--- config.mk ---
export PLATFORM = asap7
export DESIGN_NAME = ins_loader_flat
export DESIGN_NICKNAME = d
export VERILOG_FILES = /design/src/rtl/ins_pkg.sv /design/src/rtl/ins_loader_if.sv /design/src/rtl/byte_packer.sv /design/src/rtl/ins_loader.sv /design/src/flat_wrapper.sv
export SDC_FILE = /design/constraint.sdc
export NUM_CORES = 1
export LEC_CHECK = 0
export BUFFER_PORTS_ARGS = -buffer_cell BUFx2_ASAP7_75t_R
export CAP_MARGIN = 10
export CORE_ASPECT_RATIO = 0.6
export CORE_MARGIN = 3
export CORE_UTILIZATION = 45
export CORNER = BC
export CTS_CLUSTER_DIAMETER = 5
export DETAILED_ROUTE_END_ITERATION = 7
export PLACE_DENSITY = 0.72
export SLEW_MARGIN = 20
export SYNTH_ARGS = -nofsm -noshare
export SYNTH_HDL_FRONTEND = slang
export SYNTH_SLANG_ARGS = --single-unit
--- constraint.sdc ---
# times in ps, capacitances in fF
create_clock -name clk_i -period 250 [get_ports clk_i]
set_input_delay 50 -clock clk_i [delete_from_list [all_inputs] [get_ports clk_i]]
set_output_delay 50 -clock clk_i [all_outputs]
set_load 5 [all_outputs]
--- src/rtl/ins_pkg.sv ---
// Shared constants and FSM encoding for the instruction-buffer loader.
package ins_pkg;

    localparam int unsigned Depth = 128;
    localparam int unsigned AddrW = 7;
    localparam int unsigned CntW  = AddrW + 1;

    // ADDI x0,x0,0
    localparam logic [31:0] NopWord = 32'h0000_0013;

    typedef enum logic [1:0] {
        StIdle  = 2'd0,
        StClear = 2'd1,
        StLoad  = 2'd2,
        StDone  = 2'd3
    } ld_state_e;

endpackage

--- src/rtl/ins_loader_if.sv ---
// Byte-stream input and buffer write port of the loader, grouped as one bundle.
interface ins_loader_if
    import ins_pkg::*;
();

    logic             byte_valid;
    logic [7:0]       byte_data;
    logic             byte_ready;
    logic             wr_en;
    logic [AddrW-1:0] wr_addr;
    logic [31:0]      wr_data;

    // Master is the loader: it consumes the byte stream and drives the buffer write port.
    modport master (
        input  byte_valid,
        input  byte_data,
        output byte_ready,
        output wr_en,
        output wr_addr,
        output wr_data
    );

    modport slave (
        output byte_valid,
        output byte_data,
        input  byte_ready,
        input  wr_en,
        input  wr_addr,
        input  wr_data
    );

endinterface

--- src/rtl/byte_packer.sv ---
// Assembles four little-endian bytes into a 32-bit word; flags the word on the 4th byte.
module byte_packer (
    input  logic        clk_i,
    input  logic        rst_ni,
    input  logic        clear_i,
    input  logic        valid_i,
    input  logic [7:0]  data_i,
    output logic        word_valid_o,
    output logic [31:0] word_o
);

    logic [1:0]  lane_q, lane_d;
    logic [23:0] asm_q, asm_d;

    always_comb begin
        lane_d = lane_q;
        asm_d  = asm_q;
        if (clear_i) begin
            lane_d = 2'd0;
            asm_d  = 24'd0;
        end else if (valid_i) begin
            lane_d = lane_q + 2'd1;
            unique case (lane_q)
                2'd0:    asm_d[7:0]   = data_i;
                2'd1:    asm_d[15:8]  = data_i;
                2'd2:    asm_d[23:16] = data_i;
                default: ;
            endcase
        end
    end

    always_ff @(posedge clk_i or negedge rst_ni) begin
        if (!rst_ni) begin
            lane_q <= 2'd0;
            asm_q  <= 24'd0;
        end else begin
            lane_q <= lane_d;
            asm_q  <= asm_d;
        end
    end

    // The top byte bypasses the register so the word is complete in the 4th-byte cycle.
    assign word_valid_o = valid_i & ~clear_i & (lane_q == 2'd3);
    assign word_o       = {data_i, asm_q};

endmodule

--- src/rtl/ins_loader.sv ---
// Clears the instruction buffer to NOP, then writes a byte-streamed program into it.
module ins_loader
    import ins_pkg::*;
(
    input  logic            clk_i,
    input  logic            rst_ni,
    input  logic            start_i,
    input  logic [31:0]     base_i,
    input  logic [CntW-1:0] num_words_i,
    ins_loader_if.master    bus_io,
    output logic [31:0]     pc_base_o,
    output logic            busy_o,
    output logic            done_o,
    output logic            err_overflow_o,
    output logic            err_align_o
);

    ld_state_e        state_q, state_d;
    logic [AddrW-1:0] clr_cnt_q, clr_cnt_d;
    logic [CntW-1:0]  word_cnt_q, word_cnt_d;
    logic [CntW-1:0]  target_q, target_d;
    logic [31:0]      base_q, base_d;
    logic             err_ovf_q, err_ovf_d;
    logic             err_align_q, err_align_d;
    logic             wr_en_q, wr_en_d;
    logic [AddrW-1:0] wr_addr_q, wr_addr_d;
    logic [31:0]      wr_data_q, wr_data_d;

    logic             start_acc;
    logic             byte_hs;
    logic             word_valid;
    logic [31:0]      word;

    assign start_acc = start_i & ((state_q == StIdle) | (state_q == StDone));
    assign byte_hs   = bus_io.byte_valid & (state_q == StLoad);

    byte_packer u_packer (
        .clk_i        (clk_i),
        .rst_ni       (rst_ni),
        .clear_i      (start_acc),
        .valid_i      (byte_hs),
        .data_i       (bus_io.byte_data),
        .word_valid_o (word_valid),
        .word_o       (word)
    );

    always_comb begin
        state_d     = state_q;
        clr_cnt_d   = clr_cnt_q;
        word_cnt_d  = word_cnt_q;
        target_d    = target_q;
        base_d      = base_q;
        err_ovf_d   = err_ovf_q;
        err_align_d = err_align_q;
        wr_en_d     = 1'b0;
        wr_addr_d   = wr_addr_q;
        wr_data_d   = wr_data_q;

        unique case (state_q)
            StIdle, StDone: begin
                if (start_acc) begin
                    state_d     = StClear;
                    base_d      = {base_i[31:2], 2'b00};
                    err_align_d = |base_i[1:0];
                    err_ovf_d   = num_words_i > CntW'(Depth);
                    target_d    = (num_words_i > CntW'(Depth)) ? CntW'(Depth) : num_words_i;
                    clr_cnt_d   = '0;
                    word_cnt_d  = '0;
                end
            end
            StClear: begin
                wr_en_d   = 1'b1;
                wr_addr_d = clr_cnt_q;
                wr_data_d = NopWord;
                clr_cnt_d = clr_cnt_q + AddrW'(1);
                if (clr_cnt_q == AddrW'(Depth - 1)) begin
                    state_d = (target_q == '0) ? StDone : StLoad;
                end
            end
            StLoad: begin
                if (word_valid && (word_cnt_q < target_q)) begin
                    wr_en_d    = 1'b1;
                    wr_addr_d  = word_cnt_q[AddrW-1:0];
                    wr_data_d  = word;
                    word_cnt_d = word_cnt_q + CntW'(1);
                    if (word_cnt_q == target_q - CntW'(1)) begin
                        state_d = StDone;
                    end
                end
            end
            default: state_d = StIdle;
        endcase
    end

    always_ff @(posedge clk_i or negedge rst_ni) begin
        if (!rst_ni) begin
            state_q <= StIdle;
        end else begin
            state_q <= state_d;
        end
    end

    always_ff @(posedge clk_i or negedge rst_ni) begin
        if (!rst_ni) begin
            clr_cnt_q   <= '0;
            word_cnt_q  <= '0;
            target_q    <= '0;
            base_q      <= '0;
            err_ovf_q   <= 1'b0;
            err_align_q <= 1'b0;
            wr_en_q     <= 1'b0;
            wr_addr_q   <= '0;
            wr_data_q   <= '0;
        end else begin
            clr_cnt_q   <= clr_cnt_d;
            word_cnt_q  <= word_cnt_d;
            target_q    <= target_d;
            base_q      <= base_d;
            err_ovf_q   <= err_ovf_d;
            err_align_q <= err_align_d;
            wr_en_q     <= wr_en_d;
            wr_addr_q   <= wr_addr_d;
            wr_data_q   <= wr_data_d;
        end
    end

    assign bus_io.byte_ready = (state_q == StLoad);
    assign bus_io.wr_en      = wr_en_q;
    assign bus_io.wr_addr    = wr_addr_q;
    assign bus_io.wr_data    = wr_data_q;

    assign pc_base_o      = base_q;
    assign busy_o         = (state_q == StClear) | (state_q == StLoad);
    assign done_o         = (state_q == StDone);
    assign err_overflow_o = err_ovf_q;
    assign err_align_o    = err_align_q;

endmodule

--- src/flat_wrapper.sv ---
// flat-port wrapper written by rule: the top's interface ports become plain ports
module ins_loader_flat import ins_pkg::*;
  (clk_i, rst_ni, start_i, base_i, num_words_i, pc_base_o, busy_o, done_o, err_overflow_o, err_align_o, bus_io_byte_valid, bus_io_byte_data, bus_io_byte_ready, bus_io_wr_en, bus_io_wr_addr, bus_io_wr_data);
  ins_loader_if bus_io_i ();
  input  logic clk_i;
  input  logic rst_ni;
  input  logic start_i;
  input  logic [31:0] base_i;
  input  logic [CntW-1:0] num_words_i;
  output logic [31:0] pc_base_o;
  output logic busy_o;
  output logic done_o;
  output logic err_overflow_o;
  output logic err_align_o;
  input wire logic [$bits(bus_io_i.byte_valid)-1:0] bus_io_byte_valid;
  input wire logic [$bits(bus_io_i.byte_data)-1:0] bus_io_byte_data;
  output wire logic [$bits(bus_io_i.byte_ready)-1:0] bus_io_byte_ready;
  output wire logic [$bits(bus_io_i.wr_en)-1:0] bus_io_wr_en;
  output wire logic [$bits(bus_io_i.wr_addr)-1:0] bus_io_wr_addr;
  output wire logic [$bits(bus_io_i.wr_data)-1:0] bus_io_wr_data;
  assign bus_io_i.byte_valid = bus_io_byte_valid;
  assign bus_io_i.byte_data = bus_io_byte_data;
  assign bus_io_byte_ready = bus_io_i.byte_ready;
  assign bus_io_wr_en = bus_io_i.wr_en;
  assign bus_io_wr_addr = bus_io_i.wr_addr;
  assign bus_io_wr_data = bus_io_i.wr_data;
  ins_loader u_core (.clk_i(clk_i), .rst_ni(rst_ni), .start_i(start_i), .base_i(base_i), .num_words_i(num_words_i), .bus_io(bus_io_i), .pc_base_o(pc_base_o), .busy_o(busy_o), .done_o(done_o), .err_overflow_o(err_overflow_o), .err_align_o(err_align_o));
endmodule
==> results of run 1 <==
[final cells by class]
type,instances,area (um^2),area share
Tie cell,125,5.47,0.0497
Clock buffer,20,4.07,0.0370
Inverter,109,4.97,0.0452
Multi-Input combinational cell,317,32.9,0.299
Tap cell,78,2.27,0.0207
Clock inverter,12,1.82,0.0166
Sequential cell,123,46.6,0.424
Timing Repair Buffer,156,11.9,0.108
[per-stage QoR]
step / power (W) / cell area (um^2) / cells
after floorplan: 0.00247 / 92.9 / 706
after global placement: 0.00278 / 104 / 906
after detailed placement: 0.00280 / 104 / 906
after CTS: 0.00365 / 110 / 939
after global routing: 0.00376 / 110 / 940
final: 0.00364 / 110 / 940
[power groups by stage]
| stage | Sequential (W) | Combinational, W | Clock [W] |
|---|---|---|---|
| 2_1_floorplan | 0.00103 | 0.00144 | 0 |
| 3_3_place_gp | 0.00104 | 0.00174 | 0 |
| 3_5_place_dp | 0.00104 | 0.00176 | 0 |
| 4_1_cts | 0.00103 | 0.00176 | 0.000861 |
| 5_1_grt | 0.00103 | 0.00184 | 0.000888 |
| 6_report | 0.00102 | 0.00176 | 0.000853 |
[metal layers]
metal,share of wire,vias to the layer above,track usage
M2,0.33,3617,0.140
M5,0.080,0,0.0330
M4,0.14,137,0.0366
M6,0,0,0
M3,0.44,520,0.117
M7,0,-,0
M1,-,2356,-
[worst min-delay path by stage]
stage                             start                        end  slack (ps)
2_1_floorplan                    rst_ni   u_core.bus_io.wr_addr[0]          33
3_3_place_gp   u_core.u_packer.asm_q[0]   u_core.bus_io.wr_data[0]          39
3_5_place_dp   u_core.u_packer.asm_q[1]   u_core.bus_io.wr_data[1]          38
4_1_cts             bus_io_byte_data[5]  u_core.bus_io.wr_data[29]           3
5_1_grt             bus_io_byte_data[5]  u_core.bus_io.wr_data[29]           2
6_report            bus_io_byte_data[5]  u_core.bus_io.wr_data[29]           5
[kinds of logic (layout without fill, tap and decap cells)]
family,after synthesis,in the layout,share of synthesized area
buffers and inverters,141,297,0.0905
AOI/OAI and AO/OA,169,169,0.211
other,2,125,0.00100
DFF,123,123,0.533
xor gates and xnor gates,14,14,0.0257
and+or+nand+nor,134,134,0.139
[sequential cells by signal, indices dropped and copies added (netlist names)]
signal / count
u_core.bus_io.wr_addr: 7
u_core.bus_io.wr_data: 32
u_core.bus_io.wr_en: 1
u_core.clr_cnt_q: 7
u_core.err_align_o: 1
u_core.err_overflow_o: 1
u_core.pc_base_o: 30
u_core.state_q: 2
u_core.target_q: 8
u_core.u_packer.asm_q: 24
u_core.u_packer.lane_q: 2
u_core.word_cnt_q: 8
[critical path, cell delays in order, from the launching register on]
cell         delay (ps)
DFFASRHQNx1          58
XNOR2x2              30
NAND2x1               8
OR3x1                23
AOI21x1              13
OA21x2               34
INVx6                24
OAI22x1              16
[what timing repair did]
item	in CTS	in global routing
hold buffers	1	0
endpoints found under the hold margin	18	0
setup buffers	0	1
setup endpoints to repair	0	1
[placed cells by master (no fill, tap or decap), drive strengths merged]
master       n
AO221        6
INV        118
AND3        36
OR4          5
CKINVDC      3
AND2        44
OA21        10
AOI22        6
AO22         1
AOI21       12
NOR2         4
AO33         1
OR2          4
AO21        68
OAI21        6
BUF        176
AND4         1
OAI22       16
NAND2       27
DFFASRHQN  123
OA211       30
TIEHI      123
TIELO        2
XOR2         8
XNOR2        6
AO32        13
OR3          9
AND5         4
==> results.md, run 1 <==
- Status: finished, final reports clean
- Fraction of layout cells with a size suffix above 1: 0.346
- FF-to-FF path depth: 7
- R2R Setup Slk: ~17 ps
- DR vias: around 6.6k
- R2r endpoint: u_core.bus_io.wr_data[14]
- DR WL M3: about 990 um
- Async SR Flop Fraction: 1.00
- Hold Path Depth: 2
- Ys Warns: 1
- Worst VDD drop: 9240 uV
- Initial Util: 0.463
- First-pass GRT wire length: approximately 3.4 mm
- Combinational power share: 0.484
- Wirelength per Cell: 2.36 um
- Fin. max-slew vios: 0
- Row cnt: 39
- Port-buffer cells: between 100 and 150
- M4 WL: between 300 and 400 um
- H-tree Lvls: 4
- Synthesized instance count: 583
- Psw: 0.00149 W
- CTS clock-pin slew for the worst setup and hold paths: roughly 12 ps
- Final setup skew: 4.18 ps
- Startpoint types: register
- DP Wirelength: roughly 1.7 mm
- Worst rel slew slack: 0.661
- # DRC: 0
- Iter 0 DRT Violations: around 210
- Final hold slack: between 4 and 5 ps
- IO Count: ~130
- Area grow syn2layout: 25.7%
- Largest net degree at the start of global routing: around 40
- Total track usage: 0.0658
- RSZ-0062 raised after global routing: false
- Mapped cell area: about 87 um^2
- Insertion delay to the later sink of the worst-skew pair: approximately 63 ps
- Util after Layout: 0.583
- Crit Path Max Fanout: 24
- Setup TNS: 0 ps
- DRT antenna net count: 0
- Synth unique cells: 36
- DRT Pass-1 Iters: 4
- Clock Sink Count: 123
- Crit path capture: u_core.bus_io.wr_data[14]
- Final-layout fill cell count: between 900 and 1k
- Seq pwr share: 0.281
- Commonest cells post-synth: DFFASRHQNx1, INVx1, AO21x1, AND2x2, AND3x1
- Final period utilization: 0.931
- Final Setup Violations: 0
- Register area share after synthesis: 0.533
- CP arrival: ~280 ps
- Total congestion overflow: 0
- Hold crit path type: in -> reg
- Pint: ~0.0022 W
- Die W: around 24 um
- Worst slack at placement: about 24 ps
- Core Footprint: about 190 um^2
- Fmax: around 4.3 GHz
- Req. time, crit path: about 300 ps
- Post-CTS sizing: 0
- CTS tree: built
- N_diodes: 0
- Die ar.: between 400 and 500 um^2
- Cell Pwr Density: 33100 mW/mm^2
- Post-route setup slack: 17.3 ps
- Critical path class: reg -> reg
- Clock buffers created by TritonCTS: 17
- Avg Inst Size Synth: between 0.15 and 0.2 um^2
- Synth top area share: 0.533
- CP startpoint: u_core.target_q[5]
- Routed wire length: 2.22 mm
- Top post-synthesis cells by area: DFFASRHQNx1, AO21x1, INVx1
- Least-Margin Pin Slew: approximately 110 ps
- Final Hold Viols: 0
- Synthesized flop and latch total: 123
- Switch share: 0.409
- Routability Congestion: 0.571
- Vias in the first global route: a little over 6k
- Chip height: between 15 and 20 um
- Worst Setup End Kind: register
- Max cap viols: 0
- M2 Wirelength: 743 um
- Yosys top cell by area: DFFASRHQNx1
- Most common cell in the synthesized netlist: DFFASRHQNx1
- Top FF cell, synth: DFFASRHQNx1
- Worst r2r src: u_core.target_q[5]
- Min Tclk post-route: 233 ps
- Routed vias/inst: 7.05
- Clock power share: 0.234
- Clock root buffer: BUFx4
- CTS Buffer Depth: 2
- Leak: around 53 nW
- Final Net Count: roughly 900
(Power assumes the default switching activity.)
==> run 2: changes to the inputs <==
clock period = 230 ps   (was 250 ps; I/O delays follow)
==> run 2 against run 1 <==
Final cell count is 0.96% higher. Sequential share of layout area is 0.37 points lower. Final area is 0.87% higher. Global-route usage is 0.077 points higher. Non-clock buffer count grew 10. Critical endpoint is now busy_o. Die area unchanged. Clock skew decreased by 0.98 ps. Critical path depth fell by 5. Highest routed layer unchanged. Wire length is 0.68% higher. Via count rose by 1.1%.
==> results.md, run 2 (same netlist as run 1, synthesis figures left out) <==
- CP arrival: 176 ps (-102 ps)
- Total congestion overflow: 0 (unchanged)
- DRT Pass-1 Iters: 3 (-1)
- Wirelength per Cell: 2.36 um (-0.28%)
- Fmax: ~4.5 GHz
- Largest net degree at the start of global routing: 65 (+59%)
- CTS clock-pin slew for the worst setup and hold paths: 11 ps (-2 ps)
- Final setup skew: 3.19 ps (-0.981 ps)
- Fin. max-slew vios: 0 (unchanged)
- Startpoint types: register
- Routability Congestion: 0.577 (+1.1%)
- Hold crit path type: in -> reg
- Worst VDD drop: 9950 uV (+7.7%)
- Least-Margin Pin Slew: 143 ps (+34.3 ps)
- N_diodes: 0 (unchanged)
- Row cnt: 39 (unchanged)
- RSZ-0062 raised after global routing: false
- Worst Setup End Kind: output port
- Max reg flops: 32 (unchanged)
- Fraction of layout cells with a size suffix above 1: 0.352 (+0.00676)
- DR WL M3: 1.00 mm (+1.8%)
- Placed insts: 911 (+0.55%)
- Core Footprint: 189 um^2 (unchanged)
- Total track usage: 0.0666 (+0.000775)
- Clock buffers created by TritonCTS: 17 (unchanged)
- Min Tclk post-route: ~220 ps
- Final Hold Viols: 0 (unchanged)
- Vias in the first global route: 6186 (+1.4%)
- Post-route setup slack: 7.72 ps (-9.62 ps)
- Worst slack at placement: 10.3 ps (-13.8 ps)
- Iter 0 DRT Violations: 245 (+15%)
- Max cap viols: 0 (unchanged)
- Chip height: 16.8 um (unchanged)
- Setup TNS: 0 ps (unchanged)
- Routed wire length: 2.24 mm (+0.68%)
- IO Count: 129 (unchanged)
- H-tree Lvls: 4 (unchanged)
- Die W: 24.0 um (unchanged)
- Critical path class: reg -> out
- # DRC: 0 (unchanged)
- Clock root buffer: BUFx4
- Crit Path Max Fanout: 4 (-83%)
- Commonest non-fill, non-tap cell in the layout: BUFx2
- DR vias: 6706 (+1.1%)
- Area grow syn2layout: 26.8%
- Insertion delay to the later sink of the worst-skew pair: 61 ps (-2 ps)
- Routed vias/inst: 7.07 (+0.19%)
- CTS tree: built
- DRT antenna net count: 0 (unchanged)
- Buf/Inv on CP: 1 (unchanged)
- CTS Buffer Depth: 2 (unchanged)
- Final-layout fill cell count: 953 (-0.63%)
- Critical Path Max Stage Delay: 56 ps (-2 ps)
- Final Setup Violations: 0 (unchanged)
- Slowest-stage cell, CP: DFFASRHQNx1
- Final Net Count: 911 (+1.1%)
- Cell Pwr Density: 36700 mW/mm^2 (+11%)
- Die ar.: 403 um^2 (unchanged)
- Worst rel slew slack: 0.554 (-0.107)
- Port-buffer cells: 126 (unchanged)
- Leak: 55.3 nW (+3.4%)
- First-pass GRT wire length: 3.41 mm (+0.53%)
- Req. time, crit path: 184 ps (-112 ps)
- M2 Wirelength: 709 um (-4.6%)
- DP Wirelength: 1.72 mm (-0.91%)
- Clock Sink Count: 123 (unchanged)
- Most frequent cells in the layout: BUFx2, DFFASRHQNx1, TIEHIx1
- Initial Util: 0.463 (unchanged)
- Final period utilization: 0.966
- Post-route insts no fill: 949 (+0.96%)
- CP top delay family: flip-flops
- Crit-path cells: XOR2x2 -> BUFx3
- Status: finished, final reports clean
- M4 WL: 351 um (+12%)
==> run 2: cell count changes in the layout (fill, tap and decap cells not counted), sizes merged <==
| cell | previous run | this run |
|---|---|---|
| BUF | 176 | 191 |
| CKINVDC | 3 | 0 |
| INV | 118 | 115 |
==> run 2: path summary, 6_finish.rpt <==
| path | startpoint | end | slack [ps] | cells after the start |
|---|---|---|---|---|
| max in group asynchronous | rst_ni | u_core.bus_io.wr_data[26] | 159 | 4 |
| worst max register to register | u_core.target_q[2] | u_core.state_q[0] | 8 | 6 |
| worst max-delay path | u_core.state_q[1] | busy_o | 8 | 2 |
| worst min-delay path | bus_io_byte_data[6] | u_core.bus_io.wr_data[30] | 4 | 2 |
| worst min register to register | u_core.u_packer.asm_q[4] | u_core.bus_io.wr_data[4] | 37 | 1 |
| min in group asynchronous | rst_ni | u_core.pc_base_o[3] | 14 | 4 |
==> run 2: cell type report <==
cell class	instances	area, um^2	area share
multi-input cells	317	32.9	0.296
clock inverters	6	0.569	0.00512
tie cells	125	5.47	0.0493
inverters	109	4.97	0.0448
well taps	78	2.27	0.0205
repair buffers	166	13.2	0.119
flip-flops and latches	123	46.6	0.420
clock buffers	25	5.00	0.0451
==> run 2: layer usage <==
layer	vias to the layer above	share of wire	track usage
M4	139	0.16	0.0347
M2	3598	0.32	0.142
M3	594	0.45	0.119
M5	0	0.077	0.0332
M7	-	0	0
M1	2375	-	-
M6	0	0	0
==> run 2: power breakdown <==
group / internal [W] / switching (W) / total [W]
combinational: 0.000880 / 0.00111 / 0.00199
clock: 0.000621 / 0.000345 / 0.000966
sequential: 0.000977 / 0.000137 / 0.00111
==> run 2: repair_timing <==
item / in CTS / in global routing
pin swaps: 0 / 1
hold endpoints to repair: 5 / 2
gates resized for setup: 4 / 0
hold buffers: 2 / 1
setup buffers: 3 / 2
endpoints found under the setup margin: 2 / 3
==> run 2: metrics by stage <==
step | hold slack, ps | utilization | instance area [um^2] | total power, W
after floorplan | 29.1 | - | 92.9 | 0.00269
after global placement | 38.4 | 0.555 | 105 | 0.00307
after detailed placement | 38.4 | 0.555 | 105 | 0.00309
after CTS | 0.0150 | 0.587 | 111 | 0.00408
after global routing | 0.0259 | 0.588 | 111 | 0.00421
final | 4.26 | 0.588 | 111 | 0.00407
==> run 3: changes to the inputs <==
CTS_CLUSTER_SIZE = 28   (was unset)
clock period = 260 ps   (was 230 ps; I/O delays follow)
==> run 3 against run 2 <==
Register-to-register slack better by 9 ps. Wire length down 0.40%. Final cell count down 1.9%. Critical path type unchanged. Largest cell class unchanged. Largest power group unchanged.
==> results.md, run 3 (same netlist as run 1, synthesis figures left out) <==
- Routed wire length: 2.23 mm (-0.40%)
- DR vias: 6570 (-2.0%)
- Largest net degree at the start of global routing: 49 (-25%)
- CP arrival: 194 ps (+18 ps)
- Dpl cell area: 103 um^2 (-1.4%)
- Fmax: ~4.1 GHz
- Buf/Inv on CP: 2 (+1)
- Slowest-stage cell, CP: DFFASRHQNx1
- Startpoint types: register
- Total track usage: 0.0661 (-0.000435)
- Die W: 24.0 um (unchanged)
- CTS Hold Bufs: 1 (-1)
- Cell Pwr Density: 32000 mW/mm^2 (-13%)
- First-pass GRT wire length: 3.37 mm (-1.3%)
- Core Footprint: 189 um^2 (unchanged)
- Iter 0 DRT Violations: 165 (-33%)
- Crit path capture: busy_o
- Leak: 52.5 nW (-4.9%)
- R2R Setup Slk: 17 ps (+9 ps)
- Wirelength per Cell: 2.39 um (+1.5%)
- CTS tree: built
- Die ar.: 403 um^2 (unchanged)
- CTS clock-pin slew for the worst setup and hold paths: 11 ps (about the same)
- Post-CTS sizing: 0 (-4)
- Worst VDD drop: 8890 uV (-11%)
- Total power: 0.00348 W (-14%)
- Insertion delay to the later sink of the worst-skew pair: 62 ps (about the same)
- Final Net Count: 892 (-2.1%)
- CP top delay family: buffers and inverters
- Worst rel slew slack: 0.670 (+0.117)
- Fin. max-slew vios: 0 (unchanged)
- Commonest non-fill, non-tap cell in the layout: BUFx2
- Number of cells on the critical path: 3 (+1)
- Critical Path Max Stage Delay: 49 ps (-7 ps)
- Min Tclk post-route: between 200 and 250 ps
- Worst r2r src: u_core.state_q[1]
- Critical path class: reg -> out
- CTS Buffer Depth: 2 (unchanged)
- Max reg flops: 32 (unchanged)
- Util after Layout: 0.576 (-0.0120)
- Routed vias/inst: 7.06 (-0.13%)
- H-tree Lvls: 4 (unchanged)
- Crit Path Max Fanout: 14 (+10)
- Post-CTS Setup Bufs: 0 (-3)
- Chip height: 16.8 um (unchanged)
- Area grow syn2layout: 24.3%
- Final setup skew: 3.81 ps (+0.618 ps)
- Port-buffer cells: 126 (unchanged)
- Vias in the first global route: 6007 (-2.9%)
- DP Wirelength: 1.72 mm (-0.42%)
- Final Hold Viols: 0 (unchanged)
- Clock root buffer: BUFx4
- Initial Util: 0.463 (unchanged)
- Status: finished, final reports clean
- Hold crit path type: in -> async
- Req. time, crit path: 208 ps (+24 ps)
- DRT Pass-1 Iters: 4 (+1)
- Most frequent cells in the layout: BUFx2, DFFASRHQNx1, TIEHIx1
- # DRC: 0 (unchanged)
- Crit-path cells: BUFx3 -> XOR2x2 -> BUFx2
- Least-Margin Pin Slew: 105 ps (-37.3 ps)
- Fraction of layout cells with a size suffix above 1: 0.339 (-0.0137)
- DRT antenna net count: 0 (unchanged)
- Setup TNS: 0 ps (unchanged)
- Clock buffers created by TritonCTS: 17 (unchanged)
- Clock Sink Count: 123 (unchanged)
- Design area: 109 um^2 (-2.0%)
- Routability Congestion: 0.567 (-1.8%)
- Max cap viols: 0 (unchanged)
- RSZ-0062 raised after global routing: false
- IO Count: 129 (unchanged)
- Total congestion overflow: 0 (unchanged)
- N_diodes: 0 (unchanged)
- CP startpoint: u_core.state_q[0]
- R2r endpoint: u_core.bus_io.wr_data[20]
- Worst Setup End Kind: output port
- Final period utilization: 0.946
- Final Setup Violations: 0 (unchanged)
- FF-to-FF path depth: 8 (+2)
- Row cnt: 39 (unchanged)
## run 3: cell count changes in the layout (fill, tap and decap cells not counted), sizes merged
cell and delta:
BUF -19, INV +1
## run 3: report_power, final
group          total, W  internal, W  leakage (nW)  switching, W
combinational   0.00167     0.000719          34.4      0.000948
sequential     0.000994     0.000864          13.3      0.000130
clock          0.000822     0.000514          4.88      0.000309
## run 3: per-layer routing
layer | track usage | up-vias | wire (um)
M1 | - | 2338 | -
M2 | 0.140 | 3521 | 737
M3 | 0.119 | 574 | 986
M4 | 0.0378 | 135 | 332
M5 | 0.0308 | 2 | 171
M6 | 0 | 0 | 0
M7 | 0 | - | 0
## run 3: layout make-up
type,instances,area [um^2]
fillers,964,80.1
tie cells,125,5.47
well taps,78,2.27
repair buffers,147,11.2
inverters,109,4.97
clock buffers,25,4.69
clock inverters,7,0.627
flip-flops and latches,123,46.6
multi-input cells,317,32.9
## run 3: worst min path at each step
stage	to	cells past startpoint
final	u_core.pc_base_o[7]	2
after detailed placement	u_core.bus_io.wr_data[1]	1
after global placement	u_core.bus_io.wr_data[4]	1
after CTS	u_core.pc_base_o[10]	2
after floorplan	u_core.bus_io.wr_addr[0]	0
after global routing	u_core.pc_base_o[10]	2
## run 3: stage by stage
step                      hold slack, ps  setup WS [ps]  cells
after floorplan                     35.1           31.1    706
after global placement              38.8           28.5    898
after detailed placement            38.8           24.5    898
after CTS                           3.08           11.2    931
after global routing                1.07           3.98    931
final                               3.26           14.1    931
